===== config.mk =====
export PLATFORM = asap7
export DESIGN_NAME = instruction_fetch_unit_flat
export DESIGN_NICKNAME = d
export VERILOG_FILES = /design/src/rtl/instruction_fetch_unit_pkg.sv /design/src/rtl/instruction_fetch_unit_if.sv /design/src/rtl/instruction_fetch_unit_ifid_register.sv /design/src/rtl/instruction_fetch_unit.sv /design/src/flat_wrapper.sv
export SDC_FILE = /design/constraint.sdc
export NUM_CORES = 1
export LEC_CHECK = 0
export BUFFER_PORTS_ARGS = -buffer_cell BUFx2_ASAP7_75t_R
export CAP_MARGIN = 20
export CORE_UTILIZATION = 51
export CORNER = BC
export CTS_CLUSTER_SIZE = 8
export DETAILED_ROUTE_END_ITERATION = 6
export PLACE_DENSITY = 0.82
export SLEW_MARGIN = 20
export SYNTH_ARGS = -nofsm -noshare
export SYNTH_HDL_FRONTEND = slang
export SYNTH_SLANG_ARGS = --single-unit

===== constraint.sdc =====
# times in ps, capacitances in fF
create_clock -name Clk -period 294 [get_ports Clk]
set_input_delay 29.4 -clock Clk [delete_from_list [all_inputs] [get_ports Clk]]
set_output_delay 29.4 -clock Clk [all_outputs]
set_load 5 [all_outputs]

===== src/rtl/instruction_fetch_unit_pkg.sv =====
// Shared types and constants for the instruction fetch unit.
// Optional perf counters are enabled by the FETCH_PERF_CNT_EN macro.
package instruction_fetch_unit_pkg;

    typedef enum logic [1:0] {
        BOOT = 2'd0,
        RUN  = 2'd1,
        HOLD = 2'd2
    } fetch_state_t;

    localparam logic [31:0] NOP    = 32'h0000_0000;
    localparam logic [31:0] PC_INC = 32'd4;

    function automatic logic [31:0] align_word(input logic [31:0] a);
        return {a[31:2], 2'b00};
    endfunction

endpackage


===== src/rtl/instruction_fetch_unit_if.sv =====
// Instruction memory read port: word address out, combinational data back.
interface instruction_fetch_unit_if;

    logic [31:0] ImemAddr;
    logic [31:0] ImemInstr;

    modport master (output ImemAddr, input ImemInstr);
    modport slave  (input ImemAddr, output ImemInstr);

endinterface


===== src/rtl/instruction_fetch_unit_ifid_register.sv =====
// IF/ID pipeline register: flush inserts a bubble, enable captures a fetch.
module ifid_register
    import instruction_fetch_unit_pkg::*;
(
    input  logic        Clk,
    input  logic        Rst,
    input  logic        i_en,
    input  logic        i_flush,
    input  logic [31:0] i_instr,
    input  logic [31:0] i_pcplus4,
    output logic [31:0] o_instr,
    output logic [31:0] o_pcplus4,
    output logic        o_valid
);

    logic [31:0] r_instr;
    logic [31:0] r_pcplus4;
    logic        r_valid;

    always_ff @(posedge Clk) begin
        if (!Rst) begin
            r_instr   <= NOP;
            r_pcplus4 <= '0;
            r_valid   <= 1'b0;
        end else if (i_flush) begin
            r_instr   <= NOP;
            r_pcplus4 <= '0;
            r_valid   <= 1'b0;
        end else if (i_en) begin
            r_instr   <= i_instr;
            r_pcplus4 <= i_pcplus4;
            r_valid   <= 1'b1;
        end
    end

    assign o_instr   = r_instr;
    assign o_pcplus4 = r_pcplus4;
    assign o_valid   = r_valid;

endmodule


===== src/rtl/instruction_fetch_unit.sv =====
// Fetch stage: PC register, BOOT/RUN/HOLD FSM, redirect priority and IF/ID.
// Define FETCH_PERF_CNT_EN to add FetchCount/StallCount/FlushCount outputs.
module instruction_fetch_unit
    import instruction_fetch_unit_pkg::*;
#(
    parameter logic [31:0] RESET_PC   = 32'h0000_0000,
    parameter int          IMEM_WORDS = 1024
)(
    input  logic                     Clk,
    input  logic                     Rst,
    input  logic                     Stall,
    input  logic                     BranchTaken,
    input  logic [31:0]              BranchTarget,
    input  logic                     JumpTaken,
    input  logic [31:0]              JumpTarget,
    instruction_fetch_unit_if.master imem,
    output logic [31:0]              IFID_Instr,
    output logic [31:0]              IFID_PCPlus4,
    output logic                     IFID_Valid,
    output logic [31:0]              PC
`ifdef FETCH_PERF_CNT_EN
    ,
    output logic [31:0]              FetchCount,
    output logic [31:0]              StallCount,
    output logic [31:0]              FlushCount
`endif
);

    fetch_state_t r_state;
    fetch_state_t w_next_state;
    logic [31:0]  r_pc;
    logic [31:0]  w_next_pc;
    logic [31:0]  w_pcplus4;
    logic [31:0]  w_word;
    logic [31:0]  w_target;
    logic         w_redirect;
    logic         w_en;
    logic         w_flush;

    assign w_pcplus4  = r_pc + PC_INC;
    assign w_word     = {2'b00, r_pc[31:2]};
    assign w_redirect = JumpTaken | BranchTaken;
    assign w_target   = align_word(JumpTaken ? JumpTarget : BranchTarget);

    always_ff @(posedge Clk) begin
        if (!Rst) begin
            r_state <= BOOT;
            r_pc    <= RESET_PC;
        end else begin
            r_state <= w_next_state;
            r_pc    <= w_next_pc;
        end
    end

    // BOOT always bubbles; a redirect then wins over Stall in every state
    always_comb begin
        w_next_state = r_state;
        w_next_pc    = r_pc;
        w_en         = 1'b0;
        w_flush      = 1'b0;
        case (r_state)
            BOOT: begin
                w_flush      = 1'b1;
                w_next_state = RUN;
                if (w_redirect) w_next_pc = w_target;
            end
            RUN, HOLD: begin
                if (w_redirect) begin
                    w_flush      = 1'b1;
                    w_next_pc    = w_target;
                    w_next_state = RUN;
                end else if (Stall) begin
                    w_next_state = HOLD;
                end else begin
                    w_en         = 1'b1;
                    w_next_pc    = w_pcplus4;
                    w_next_state = RUN;
                end
            end
            default: begin
                w_next_state = BOOT;
                w_next_pc    = RESET_PC;
                w_flush      = 1'b1;
            end
        endcase
    end

    ifid_register u_ifid (
        .Clk       (Clk),
        .Rst       (Rst),
        .i_en      (w_en),
        .i_flush   (w_flush),
        .i_instr   (imem.ImemInstr),
        .i_pcplus4 (w_pcplus4),
        .o_instr   (IFID_Instr),
        .o_pcplus4 (IFID_PCPlus4),
        .o_valid   (IFID_Valid)
    );

    assign imem.ImemAddr = w_word % 32'(IMEM_WORDS);
    assign PC            = r_pc;

`ifdef FETCH_PERF_CNT_EN
    logic [31:0] r_fetch_cnt;
    logic [31:0] r_stall_cnt;
    logic [31:0] r_flush_cnt;
    logic        w_hold;

    assign w_hold = (w_next_state == HOLD);

    always_ff @(posedge Clk) begin
        if (!Rst) begin
            r_fetch_cnt <= '0;
            r_stall_cnt <= '0;
            r_flush_cnt <= '0;
        end else begin
            if (w_en && r_fetch_cnt != '1)
                r_fetch_cnt <= r_fetch_cnt + 32'd1;
            if (w_hold && r_stall_cnt != '1)
                r_stall_cnt <= r_stall_cnt + 32'd1;
            if (w_redirect && r_flush_cnt != '1)
                r_flush_cnt <= r_flush_cnt + 32'd1;
        end
    end

    assign FetchCount = r_fetch_cnt;
    assign StallCount = r_stall_cnt;
    assign FlushCount = r_flush_cnt;
`endif

endmodule


===== src/flat_wrapper.sv =====
// flat-port wrapper written by rule: the top's interface ports become plain ports
module instruction_fetch_unit_flat import instruction_fetch_unit_pkg::*;
#(
    parameter logic [31:0] RESET_PC   = 32'h0000_0000,
    parameter int          IMEM_WORDS = 1024
)
  (Clk, Rst, Stall, BranchTaken, BranchTarget, JumpTaken, JumpTarget, IFID_Instr, IFID_PCPlus4, IFID_Valid, PC, imem_ImemAddr, imem_ImemInstr);
  instruction_fetch_unit_if imem_i ();
  input  logic Clk;
  input  logic Rst;
  input  logic Stall;
  input  logic BranchTaken;
  input  logic [31:0] BranchTarget;
  input  logic JumpTaken;
  input  logic [31:0] JumpTarget;
  output logic [31:0] IFID_Instr;
  output logic [31:0] IFID_PCPlus4;
  output logic IFID_Valid;
  output logic [31:0] PC;
  output wire logic [$bits(imem_i.ImemAddr)-1:0] imem_ImemAddr;
  input wire logic [$bits(imem_i.ImemInstr)-1:0] imem_ImemInstr;
  assign imem_ImemAddr = imem_i.ImemAddr;
  assign imem_i.ImemInstr = imem_ImemInstr;
  instruction_fetch_unit #(.RESET_PC(RESET_PC), .IMEM_WORDS(IMEM_WORDS)) u_core (.Clk(Clk), .Rst(Rst), .Stall(Stall), .BranchTaken(BranchTaken), .BranchTarget(BranchTarget), .JumpTaken(JumpTaken), .JumpTarget(JumpTarget), .imem(imem_i), .IFID_Instr(IFID_Instr), .IFID_PCPlus4(IFID_PCPlus4), .IFID_Valid(IFID_Valid), .PC(PC));
endmodule

# After elaboration in Yosys (flattened, before gate mapping)
# Index checks and enable logic that the tools add are counted.
totals:
  output_inout_bits: 129
  ff_bits: 99
  mem_bits_ro: 0
  mem_bits_rw: 0
  memories: 0
  latchBits: 0
  in_bits: 101
classes:
  muxes: 13
  n_bitwise: 2
  add_sub_neg: 1
  n_reduce_logical: 4
  shift: 0
  eq_ne: 4
  order_cmp: 0
  div_mod_pow: 0
  n_mul: 0
op_table:
  columns: ["operator", "count"]
  rows:
  - ["32-bit 2-to-1 mux", 4]
  - ["32-bit case mux with 2 select lines", 1]
  - ["32-bit by 3-bit adder with 32-bit output, second input constant", 1]
  - ["1-bit 2-to-1 mux", 5]
  - ["2-bit 2-to-1 mux", 2]
  - ["2-bit case mux with 2 select lines", 1]
  - ["2-bit OR reduction", 2]
  - ["3-bit by 2-bit != test with 1-bit output, second input constant", 1]
  - ["2-bit by 1-bit equality test with 1-bit output, second input constant", 1]
  - ["2-bit equality test, second input constant", 1]
  - ["2-bit zero test", 1]
  - ["2-bit by 1-bit != test with 1-bit output, second input constant", 1]
  - ["2-bit AND reduction", 1]
  - ["1-bit inverter", 1]
  - ["1-bit OR", 1]

# Depth between registers and ports, before layout
# Gate-level depths: netlist of run 1.
depth:
  word_depth: 4
  mapped_depth: 8

# By module
# Synthesis of run 1 repeated with hierarchy kept, for this count alone.
hier_totals:
  hier_cells: 731
  hier_area_um2: 85.745
by_module_without_submodules:
  columns: ["mod", "seq_area_each_um2", "instances", "area_each_um2", "cells_each"]
  rows:
  - ["ifid_register", 18.954, 1, 43.550, 352]
  - ["instruction_fetch_unit", 9.331, 1, 42.195, 379]

# Worst setup path after synthesis of run 1
# OpenSTA, ideal clock, no wires.
synth_timing:
  path_type: "register to register"
  startpoint: "register u_core.r_pc[2] (netlist: u_core.PC[2])"
  endpoint: "register u_core.r_pc[23] (netlist: u_core.PC[23])"
  slack_ps: 56.9
  t_required_ps: 279.1
  n_path_buf: 2
  setup_ps: 14.9
  arrival_time_ps: 222.2
  period_less_slack_ps: 237.1
  path_stages_with_launch: 9
  path_cell_list: "DFFHQNx1 > OR4x1 > BUFx6f > OR3x2 > BUFx6f > OR4x2 > OR3x1 > AO21x1 > AOI21x1"
synth_between:
  elab_chain_cells: 4
synth_lines:
  columns: ["element", "line", "rtl"]
  rows:
  - ["from (decl)", "instruction_fetch_unit.sv:31", "logic [31:0] r_pc;"]
  - ["from (signal assigned)", "instruction_fetch_unit.sv:51", "r_pc <= w_next_pc;"]
  - ["32-bit by 3-bit adder with 32-bit output", "instruction_fetch_unit.sv:40", "assign w_pcplus4 = r_pc + PC_INC;"]
  - ["32-bit 2-to-1 mux", "instruction_fetch_unit.sv:72", "end else if (Stall) begin"]
  - ["32-bit 2-to-1 mux", "instruction_fetch_unit.sv:68", "if (w_redirect) begin"]
  - ["32-bit case mux with 2 select lines", "instruction_fetch_unit.sv:61", "case (r_state)"]
# No other way between the ends. The select of a mux whose other input is x is not followed.
# A chain may end at the register's enable or synchronous reset.

# Worst setup path after layout of run 1
layout_timing:
  startpoint: "register u_core.r_pc[6] (netlist: u_core.PC[6])"
  endpoint: "register u_core.u_ifid.r_pcplus4[20] (netlist: u_core.u_ifid.o_pcplus4[20])"
layout_between:
  elab_chain_cells: 1
layout_lines:
  columns: ["element", "line", "rtl"]
  rows:
  - ["32-bit by 3-bit adder with 32-bit output", "instruction_fetch_unit.sv:40", null]
  - ["to (signal assigned)", "instruction_fetch_unit_ifid_register.sv:31", "r_pcplus4 <= i_pcplus4;"]
  - ["to (decl)", "instruction_fetch_unit_ifid_register.sv:17", "logic [31:0] r_pcplus4;"]
# No other way between the ends.

==> impl_results.md, run 1 <==
- Outcome: completed
- HP Start: Stall
- Max clock buf depth: 2
- Slowest stage delay, CP: 54 ps
- Post-DP HPWL: 1.42 mm
- Buf/Inv on CP: 0
- N_diodes: 0
- Largest net degree at the start of global routing: 34
- M3 Track Usage GR: 20.8%
- Cell Pwr Density: roughly 12,000 nW/um^2
- Leakage: between 60 and 70 nW
- Inserted Clock Buffers: 9
- Hold Path End: u_core.r_state[1]$_SDFF_PN0_
- Delay-heaviest family, CP: simple AND/OR/NAND/NOR gates
- GRT Total Usage: 11.1%
- Hold Vio Cnt, Final: 0
- Crit path arrival time: about 290 ps
- RSZ-0062 raised after global routing: false
- Most used routing layer in global routing: M2
- Share of layout cells above drive strength 1: 54.3%
- First-pass GRT wire length: slightly below 3 mm
- Die Span X: about 14 um
- Worst-Skew Late Latency: 51 ps
- Clock tree from TritonCTS: done
- Setup TNS: 0 ps
- Initial DRC count: 206
- Syn Std Cell Area: 76.7 um^2
- Compound-Gate Fraction of Synth Area: between 20% and 30%
- # placed instances: 897
- WHS Path Cells: 2
- Cells along the critical path: OR4x1 > OR3x2 > OR4x1 > NOR2x1 > XNOR2x2 > AO32x1
- CP Launch Point: u_core.PC[6]$_SDFFE_PN0P_
- Post-CTS setup buffers: 0
- XOR/XNOR Fraction of Synth Area: around 3.2%
- Cells after synthesis: 649
- Syn avg cell area: 0.118 um^2
- CP dominant cell by count: OR4x1
- Critical path peak fanout: 14
- Reg2Reg Depth: 6
- Worst r2r src: u_core.PC[6]$_SDFFE_PN0P_
- Core area: between 100 and 150 um^2
- Combinational family with the most area after synthesis: compound AO/OA/AOI/OAI gates
- Vias in the first global route: 6,049
- Setup slack, reg-to-reg: 47 ps
- M2 Usage GRT: about 25%
- Sink Count: 95
- Sequential fraction of the synthesis area: 36.1%
- Cts repair resizes: 0
- HP Class: in2reg
- GRT M4 Usage: roughly 4.3%
- Number of buffers added on ports: between 150 and 200
- Max-cap viol count: 0
- Final setup viols: 0
- Max Slew Vio Count: 0
- Starting density of the core: 51.7%
- Maximum clock rate: 4050 MHz
- # IOs: between 200 and 250
- Pwr Total: 1.12 mW
- Post-synthesis simple-gate area fraction: 20.7%
- CTS Hold Bufs: 32
- Crit start category: flip-flop
- WL final: 1.89 mm
- Layout Cells excl Fill: 945
- ANT nets after route: 0
- DIE HEIGHT: between 10 and 15 um
- Drt drc: 0
- Fin crit period: 247 ps
- Kind of critical path: reg2reg
- Clk_skew: 3.86 ps
- Layout net count: 951
- Vias per cell: 6.87
- Via count: 6,488
- VDD IR max: 4.90 mV
- Root buffer cell: BUFx4
- Most frequent cells in the layout: BUFx2, INVx1, DFFHQNx1, OA211x2, AND2x2
- Synth unique cells: 33
- Slew headroom: 65.5%
- Routed WL per cell: ~2.0 um
- Hold slack: 3.09 ps
- Warnings from Yosys: 1
- Total global routing overflow: 0
- Period Utilization, post-route: 83.9%
- P&R area growth vs syn: 23.6%
- Slowest cell on crit path: DFFHQNx1
- Placement Cell Area: 90.3 um^2
- Post-synthesis adder-cell area fraction: less than 1%
- DRT Pass-1 Iters: 5
- Worst Max-Slew Pin Slew: ~110 ps
- Cell area after layout: approximately 95 um^2
- Placer congestion estimate: 0.577
- Num rows: 45
- CTS clk-pin slew, worst paths: 23 ps
- Endpoint type of the worst setup path: flip-flop
- Yosys reg bits: 95
- DIE AREA: 203 um^2
- CTS HTree Levels: 3
- Commonest non-fill, non-tap cell in the layout: BUFx2
- Worst Path Required: 337 ps
- Critical R2R Capture: u_core.u_ifid.o_pcplus4[20]$_SDFFE_PP0P_
logic make-up (layout without fill, tap and decap cells):
logic type / after synthesis / in the layout
and+or+nand+nor: 175 / 175
buffers and inverters: 180 / 361
xor gates and xnor gates: 15 / 15
DFF: 95 / 95
other: 1 / 26
adders and majority gates: 3 / 3
AOI/OAI and AO/OA: 180 / 180
per-layer routing:
layer | routed length [um] | share of wire (%)
M4 | 230 | 12
M2 | 719 | 38
M3 | 851 | 45
M6 | 0 | 0
M5 | 89 | 4.7
M7 | 0 | 0
flip-flops by register name, indices dropped and copies added (netlist names):
name	flops
u_core.u_ifid.o_instr	32
u_core.PC	30
u_core.u_ifid.o_pcplus4	30
u_core.r_state	2
u_core.u_ifid.o_valid	1
worst max path at each step:
stage	cells past startpoint	end	slack, ps
2_1_floorplan	8	u_core.PC[23]$_SDFFE_PN0P_	57
3_3_place_gp	6	u_core.u_ifid.o_pcplus4[20]$_SDFFE_PP0P_	49
3_5_place_dp	5	u_core.u_ifid.o_instr[0]$_SDFFE_PP0P_	47
4_1_cts	6	u_core.u_ifid.o_pcplus4[20]$_SDFFE_PP0P_	49
5_1_grt	5	u_core.u_ifid.o_instr[1]$_SDFFE_PP0P_	41
6_report	6	u_core.u_ifid.o_pcplus4[20]$_SDFFE_PP0P_	47
report_power, final:
part / internal [mW] / total, mW / switching [mW]
Sequential: 0.502 / 0.520 / 0.0183
Combinational: 0.120 / 0.247 / 0.127
Clock: 0.157 / 0.349 / 0.192
Total: 0.779 / 1.12 / 0.337
final cells by class:
| type | instances | area, um^2 |
|---|---|---|
| timing repair buffer | 243 | 18.1 |
| tap | 90 | 2.62 |
| fill | 777 | 53.5 |
| sequential | 95 | 27.7 |
| tie | 26 | 1.14 |
| clock buffer | 11 | 1.59 |
| multi-input combinational | 373 | 38.5 |
| inverter | 102 | 4.49 |
| clock inverter | 5 | 0.554 |
through the flow:
stage,setup slack (ps),utilization (%)
after floorplan,56.9,-
after global placement,48.6,60.9
after detailed placement,46.5,60.9
after CTS,49.5,63.9
after global routing,41.2,63.9
final,47.2,63.9
worst register-to-register path, stage delays in order (launching register included):
cell,delay (ps)
DFFHQNx1,54
OR4x1,38
OR3x2,44
OR4x1,43
NOR2x1,18
XNOR2x2,24
AO32x1,17
cell usage after synthesis (all sizes together):
cell type | instances | area, um^2
AND4 | 1 | 0.102
NAND2 | 14 | 1.22
NOR2 | 15 | 1.31
OA33 | 1 | 0.146
OR4 | 12 | 1.25
AO21 | 49 | 4.29
MAJ | 3 | 0.394
AO33 | 2 | 0.292
AND2 | 52 | 4.55
OAI21 | 8 | 0.933
OR5 | 1 | 0.117
OR3 | 16 | 1.41
AO22 | 6 | 0.787
XNOR2 | 13 | 2.10
AO32 | 18 | 2.10
AO221 | 12 | 1.75
AOI22 | 1 | 0.146
XOR2 | 2 | 0.321
AND3 | 12 | 1.05
OR2 | 48 | 4.20
TIELO | 1 | 0.0437
OA21 | 19 | 1.94
OA211 | 60 | 7.00
AOI21 | 4 | 0.467
BUF | 78 | 5.90
INV | 102 | 4.49
DFFHQN | 95 | 27.7
NOR3 | 4 | 0.642
No activity file was read; power rests on OpenSTA's default activity.
==> run 2: changes to the inputs <==
ABC_AREA = 1   (was unset)
CORE_UTILIZATION = 52   (was 51)
clock period = 250 ps   (was 294 ps; I/O delays follow)
==> impl_results.md, run 2 <==
- Outcome: completed
- Cells after synthesis: 741
- GRT Total Usage: 10.9%
- Share of Yosys cell area claimed by the top area cell type: 32.3%
- CTS HTree Levels: 3
- Sequential fraction of the synthesis area: around 32%
- CTS clk-pin slew, worst paths: 24 ps
- Initial DRC count: 154
- Synth area leader: DFFHQNx1
- Period Utilization, post-route: 87.2%
- Yosys reg bits: 95
- Cell Pwr Density: 13,100 nW/um^2
- Sequential share of power: 44.2%
- Core area: 162 um^2
- Inserted Clock Buffers: 9
- Logic pwr share: 23.6%
- Syn Std Cell Area: 85.7 um^2
- Clk_skew: 3.70 ps
- Psw: between 400 and 500 uW
- Cells along the critical path: NOR2x2 > NAND2x2 > NOR2x1 > NAND2x2 > INVx1 > NAND2x1 > NAND2x1 > AOI21x1
- Number of buffers added on ports: 199
- Commonest non-fill, non-tap cell in the layout: BUFx2
- ANT nets after route: 0
- Num rows: 47
- Routed WL per cell: 1.83 um
- Drt drc: 0
- Slew headroom: ~56%
- Share of layout cells above drive strength 1: 47.6%
- Slowest stage delay, CP: 56 ps
- Setup TNS: 0 ps
- Crit path arrival time: 254 ps
- # placed instances: 997
- Via count: 6,912
- P&R area growth vs syn: 25.7%
- Post-DP HPWL: around 1.5 mm
- Internal: 976 uW
- DIE AREA: 220 um^2
- Max-cap viol count: 0
- Crit start category: flip-flop
- RSZ-0062 raised after global routing: false
- DRT Pass-1 Iters: 4
- Largest net degree at the start of global routing: between 60 and 70
- # IOs: 230
- Number of flip-flops under the largest register name: 32
- Post-synthesis simple-gate area fraction: 20.1%
- Sink Count: 95
- Combinational family with the most area after synthesis: compound AO/OA/AOI/OAI gates
- Slowest cell on crit path: DFFHQNx1
- Vias per cell: 6.36
- Ys flop type: DFFHQNx1
- First-pass GRT wire length: 3.16 mm
- Endpoint type of the worst setup path: flip-flop
- Max clock buf depth: 2
- Post-CTS setup buffers: 0
- Post-synth top cells: INVx1, OA21x2, DFFHQNx1
- Warnings from Yosys: 1
- VDD IR max: between 4 and 5 mV
- Vias in the first global route: ~6,500
- Die Span X: 14.8 um
- Synth area leaders: DFFHQNx1, OA21x2, AOI21x1
- Hold Vio Cnt, Final: 0
- Pwr Total: 1.41 mW
- Worst Path Required: between 200 and 300 ps
- WL final: slightly below 2 mm
- Layout net count: 1,089
- N_diodes: 0
- Buf/Inv on CP: 1
- Cts repair resizes: 0
- Leakage: approximately 67 nW
- Delay-heaviest family, CP: simple AND/OR/NAND/NOR gates
- Sw frac: a little under a third
- Max Slew Vio Count: 0
- Final setup viols: 0
- Kind of critical path: reg2reg
- XOR/XNOR Fraction of Synth Area: 2.62%
- Clock tree from TritonCTS: done
- Most frequent cells in the layout: BUFx2, INVx1, OA21x2, DFFHQNx1, AO21x1
- Worst-Skew Late Latency: 50 ps
- Layout Cells excl Fill: 1,087
- HP Class: in2reg
- Total global routing overflow: 0
- Worst Max-Slew Pin Slew: 139 ps
- Compound-Gate Fraction of Synth Area: 32.6%
- Power share of the clock group: 32.3%
- Fillcell total: between 800 and 900
- Syn avg cell area: 0.116 um^2
- DIE HEIGHT: 14.8 um
- Starting density of the core: 52.8%
- Root buffer cell: BUFx4
- Critical path peak fanout: 6
- CTS Hold Bufs: 69
- Cell with the most instances after synthesis: INVx1
- Hold slack: 1.28 ps
- Post-synthesis adder-cell area fraction: 0%
- Maximum clock rate: 4590 MHz
- Setup slack, reg-to-reg: 32 ps
- Placer congestion estimate: between 0.5 and 0.6
- Synth unique cells: 27
- Fin crit period: 218 ps
- Post-synthesis async set-or-reset flop share: 0%
==> run 2: cell types whose count changed in the layout (fill, tap and decap cells not counted), sizes merged, moves of 16 or more <==
cell,before,now
AOI21,4,72
OA211,60,0
NAND2,14,60
AO32,18,0
BUF,254,297
AO21,49,80
OR2,48,3
OR3,16,0
OA21,19,100
NOR2,15,51
==> run 2: path summary, 6_finish.rpt <==
kind                            cells after the start                               startpoint                                        to
worst max register to register                      8                u_core.PC[2]$_SDFFE_PN0P_  u_core.u_ifid.o_pcplus4[19]$_SDFFE_PP0P_
worst max-delay path                                8                u_core.PC[2]$_SDFFE_PN0P_  u_core.u_ifid.o_pcplus4[19]$_SDFFE_PP0P_
worst min register to register                      1  u_core.u_ifid.o_pcplus4[2]$_SDFFE_PP0P_   u_core.u_ifid.o_pcplus4[2]$_SDFFE_PP0P_
worst min-delay path                                4                         BranchTarget[24]                u_core.PC[24]$_SDFFE_PN0P_
==> run 2: metal layers <==
metal | wire length (um) | track usage (%) | vias to the layer above
M1 | - | - | 2800
M2 | 792 | 26.2 | 3526
M3 | 895 | 19.9 | 471
M4 | 208 | 3.49 | 115
M5 | 91 | 3.91 | 0
M6 | 0 | 0 | 0
M7 | 0 | 0 | -
==> run 2: kinds of logic after synthesis <==
logic type / after synthesis
AO/OA/AOI/OAI: 269
XOR/XNOR: 14
buffers and inverters: 187
flip-flops: 95
other: 1
AND/OR/NAND/NOR: 175
==> run 2: power by group through the flow <==
stage | Combinational (mW) | Sequential [mW] | Clock, mW
3_3_place_gp | 0.304 | 0.645 | 0
2_1_floorplan | 0.248 | 0.639 | 0
3_5_place_dp | 0.305 | 0.645 | 0
4_1_cts | 0.330 | 0.622 | 0.459
5_1_grt | 0.346 | 0.624 | 0.474
6_report | 0.332 | 0.622 | 0.455
==> run 2: worst register-to-register path: stages (launching register included) <==
cell and delay [ps]:
DFFHQNx1 56, NOR2x2 24, NAND2x2 27, NOR2x1 23, NAND2x2 22, INVx1 16, NAND2x1 17, NAND2x1 11
AOI21x1 10
==> run 2: through the flow <==
step / cell area [um^2] / setup slack (ps) / utilization, %
finish: 108 / 32.0 / 66.3
global route: 108 / 25.1 / 66.3
CTS: 107 / 36.5 / 66.1
detailed placement: 99.8 / 38.4 / 61.5
global placement: 99.8 / 39.0 / 61.5
floorplan: 86.8 / 52.6 / -
==> run 2: layout make-up <==
class / count / area, um^2 / area share, %
tie cells: 26 / 1.14 / 1.06
multi-input cells: 458 / 47.4 / 44.0
inverters: 114 / 5.04 / 4.69
clock inverters: 3 / 0.306 / 0.284
clock buffers: 13 / 2.14 / 1.99
repair buffers: 284 / 21.2 / 19.7
well taps: 94 / 2.74 / 2.55
flip-flops and latches: 95 / 27.7 / 25.7
==> run 3: changes to the inputs <==
ABC_CLOCK_PERIOD_IN_PS = 210   (was unset)
clock period = 210 ps   (was 250 ps; I/O delays follow)
==> impl_results.md, run 3 (same netlist as run 2, synthesis figures left out) <==
- Max-cap viol count: 0
- Share of layout cells above drive strength 1: between 40% and 50%
- Slew headroom: approximately 80%
- Number of buffers added on ports: 199
- Placer congestion estimate: 0.596
- Worst Max-Slew Pin Slew: 62.8 ps
- Clk_skew: 3.50 ps
- Starting density of the core: 52.8%
- Sink Count: 95
- Commonest non-fill, non-tap cell in the layout: BUFx2
- DIE AREA: ~220 um^2
- Most frequent cells in the layout: BUFx2, INVx1, OA21x2, DFFHQNx1, AO21x1
- Post-DP HPWL: 1.55 mm
- Wire length on M3: 923 um
- Worst Path Required: 252 ps
- Critical path peak fanout: 11
- Setup slack, reg-to-reg: 9 ps
- WL M2: 796 um
- Cell Pwr Density: around 16,000 nW/um^2
- CTS clk-pin slew, worst paths: 23 ps
- Fin crit period: 201 ps
- VDD IR max: 4.40 mV
- Reg2Reg Depth: 7
- Max clock buf depth: 2
- Number of flip-flops under the largest register name: 32
- Crit start category: flip-flop
- Die Span X: 14.8 um
- Layout net count: 1,128
- Worst-Skew Late Latency: 49 ps
- M4 WL: 230 um
- Post-CTS setup buffers: 0
- Hold Path End: u_core.PC[31]$_SDFFE_PN0P_
- Fin util: 68.5%
- Total global routing overflow: 0
- Initial DRC count: 132
- Vias per cell: 6.29
- Core area: about 160 um^2
- WHS Path Cells: 4
- Max Slew Vio Count: 0
- Hold Vio Cnt, Final: 0
- Crit path arrival time: 243 ps
- GRT Total Usage: a little under an eighth
- Pwr Total: approximately 1.7 mW
- Critical R2R Capture: u_core.PC[8]$_SDFFE_PN0P_
- Drt drc: 0
- Period Utilization, post-route: 95.9%
- Kind of critical path: reg2reg
- First-pass GRT wire length: 3.28 mm
- HP Class: in2reg
- ANT nets after route: 0
- Inserted Clock Buffers: 9
- Layout Cells excl Fill: 1,126
- Final setup viols: 0
- N_diodes: 0
- Via count: 7,088
- Cts repair resizes: 0
- Leakage: 69.9 nW
- WL final: 2.06 mm
- Worst r2r src: u_core.r_state[1]$_SDFF_PN0_
- Largest net degree at the start of global routing: 51
- HP Start: BranchTarget[31]
- P&R area growth vs syn: 29.8%
- Root buffer cell: BUFx4
- Outcome: completed
- Clock tree from TritonCTS: done
- Endpoint type of the worst setup path: flip-flop
- CTS HTree Levels: 3
- Maximum clock rate: 4970 MHz
- # placed instances: about 1,000
- Routed WL per cell: 1.83 um
- Setup TNS: 0 ps
- Vias in the first global route: 6,829
- Num rows: 47
- RSZ-0062 raised after global routing: false
- DRT Pass-1 Iters: 4
- # IOs: 230
- DIE HEIGHT: 14.8 um
-- run 3: cell types whose count changed in the layout (fill, tap and decap cells not counted) --
cell / delta
BUFx6f: +2
BUFx12: -1
BUFx3: +16
CKINVDCx5p33: +1
BUFx24: +1
BUFx2: +21
INVx3: +1
INVx6: -2
-- run 3: layer usage --
layer  track usage (%)  share of wire (%)  up-vias
M3                21.0                 45      510
M1                   -                  -     2878
M7                   0                  0        -
M6                   0                  0        0
M5                5.01                5.5        0
M4                3.72                 11      126
M2                26.0                 39     3574
-- run 3: stage by stage --
| step | hold WS (ps) | cell area, um^2 | worst slack (ps) |
|---|---|---|---|
| floorplan | 21.0 | 86.8 | 12.6 |
| global placement | 36.0 | 102 | 10.3 |
| detailed placement | 36.2 | 102 | 9.27 |
| CTS | 0.572 | 111 | 11.0 |
| global route | 0.464 | 111 | 1.03 |
| finish | 1.87 | 111 | 8.63 |
-- run 3: area by class of cell --
| type | instances | area (um^2) |
|---|---|---|
| Clock inverter | 3 | 0.467 |
| Inverter | 114 | 5.04 |
| Fill cell | 845 | 51.1 |
| Timing Repair Buffer | 323 | 24.4 |
| Tap cell | 94 | 2.74 |
| Tie cell | 26 | 1.14 |
| Multi-Input combinational cell | 458 | 47.4 |
| Clock buffer | 13 | 2.35 |
| Sequential cell | 95 | 27.7 |
-- run 3: worst max-delay path, stage by stage, from the launching register on --
cell and delay [ps]:
DFFHQNx1 47, NAND2x1 23, AND2x2 17, INVx1 5
AND2x2 24, INVx1 34, OA21x2 25, OA21x2 15
-- run 3: worst max-delay path by stage --
| stage | slack [ps] | cells after the start | endpoint | startpoint |
|---|---|---|---|---|
| floorplan | 13 | 7 | u_core.PC[17]$_SDFFE_PN0P_ | u_core.PC[2]$_SDFFE_PN0P_ |
| global placement | 10 | 7 | u_core.PC[9]$_SDFFE_PN0P_ | u_core.r_state[1]$_SDFF_PN0_ |
| detailed placement | 9 | 7 | u_core.PC[9]$_SDFFE_PN0P_ | u_core.r_state[1]$_SDFF_PN0_ |
| CTS | 11 | 7 | u_core.PC[8]$_SDFFE_PN0P_ | u_core.r_state[1]$_SDFF_PN0_ |
| global route | 1 | 8 | u_core.u_ifid.o_pcplus4[19]$_SDFFE_PP0P_ | u_core.PC[2]$_SDFFE_PN0P_ |
| finish | 9 | 7 | u_core.PC[8]$_SDFFE_PN0P_ | u_core.r_state[1]$_SDFF_PN0_ |
-- run 3: power by group --
| part | internal, mW | switching, mW | total (mW) |
|---|---|---|---|
| Clock | 0.313 | 0.257 | 0.570 |
| Combinational | 0.191 | 0.234 | 0.425 |
| Sequential | 0.705 | 0.0294 | 0.734 |
-- run 3: what timing repair did --
action,4_1_cts,5_1_grt
endpoints found under the setup margin,0,0
hold buffers,95,0
endpoints found under the hold margin,64,0
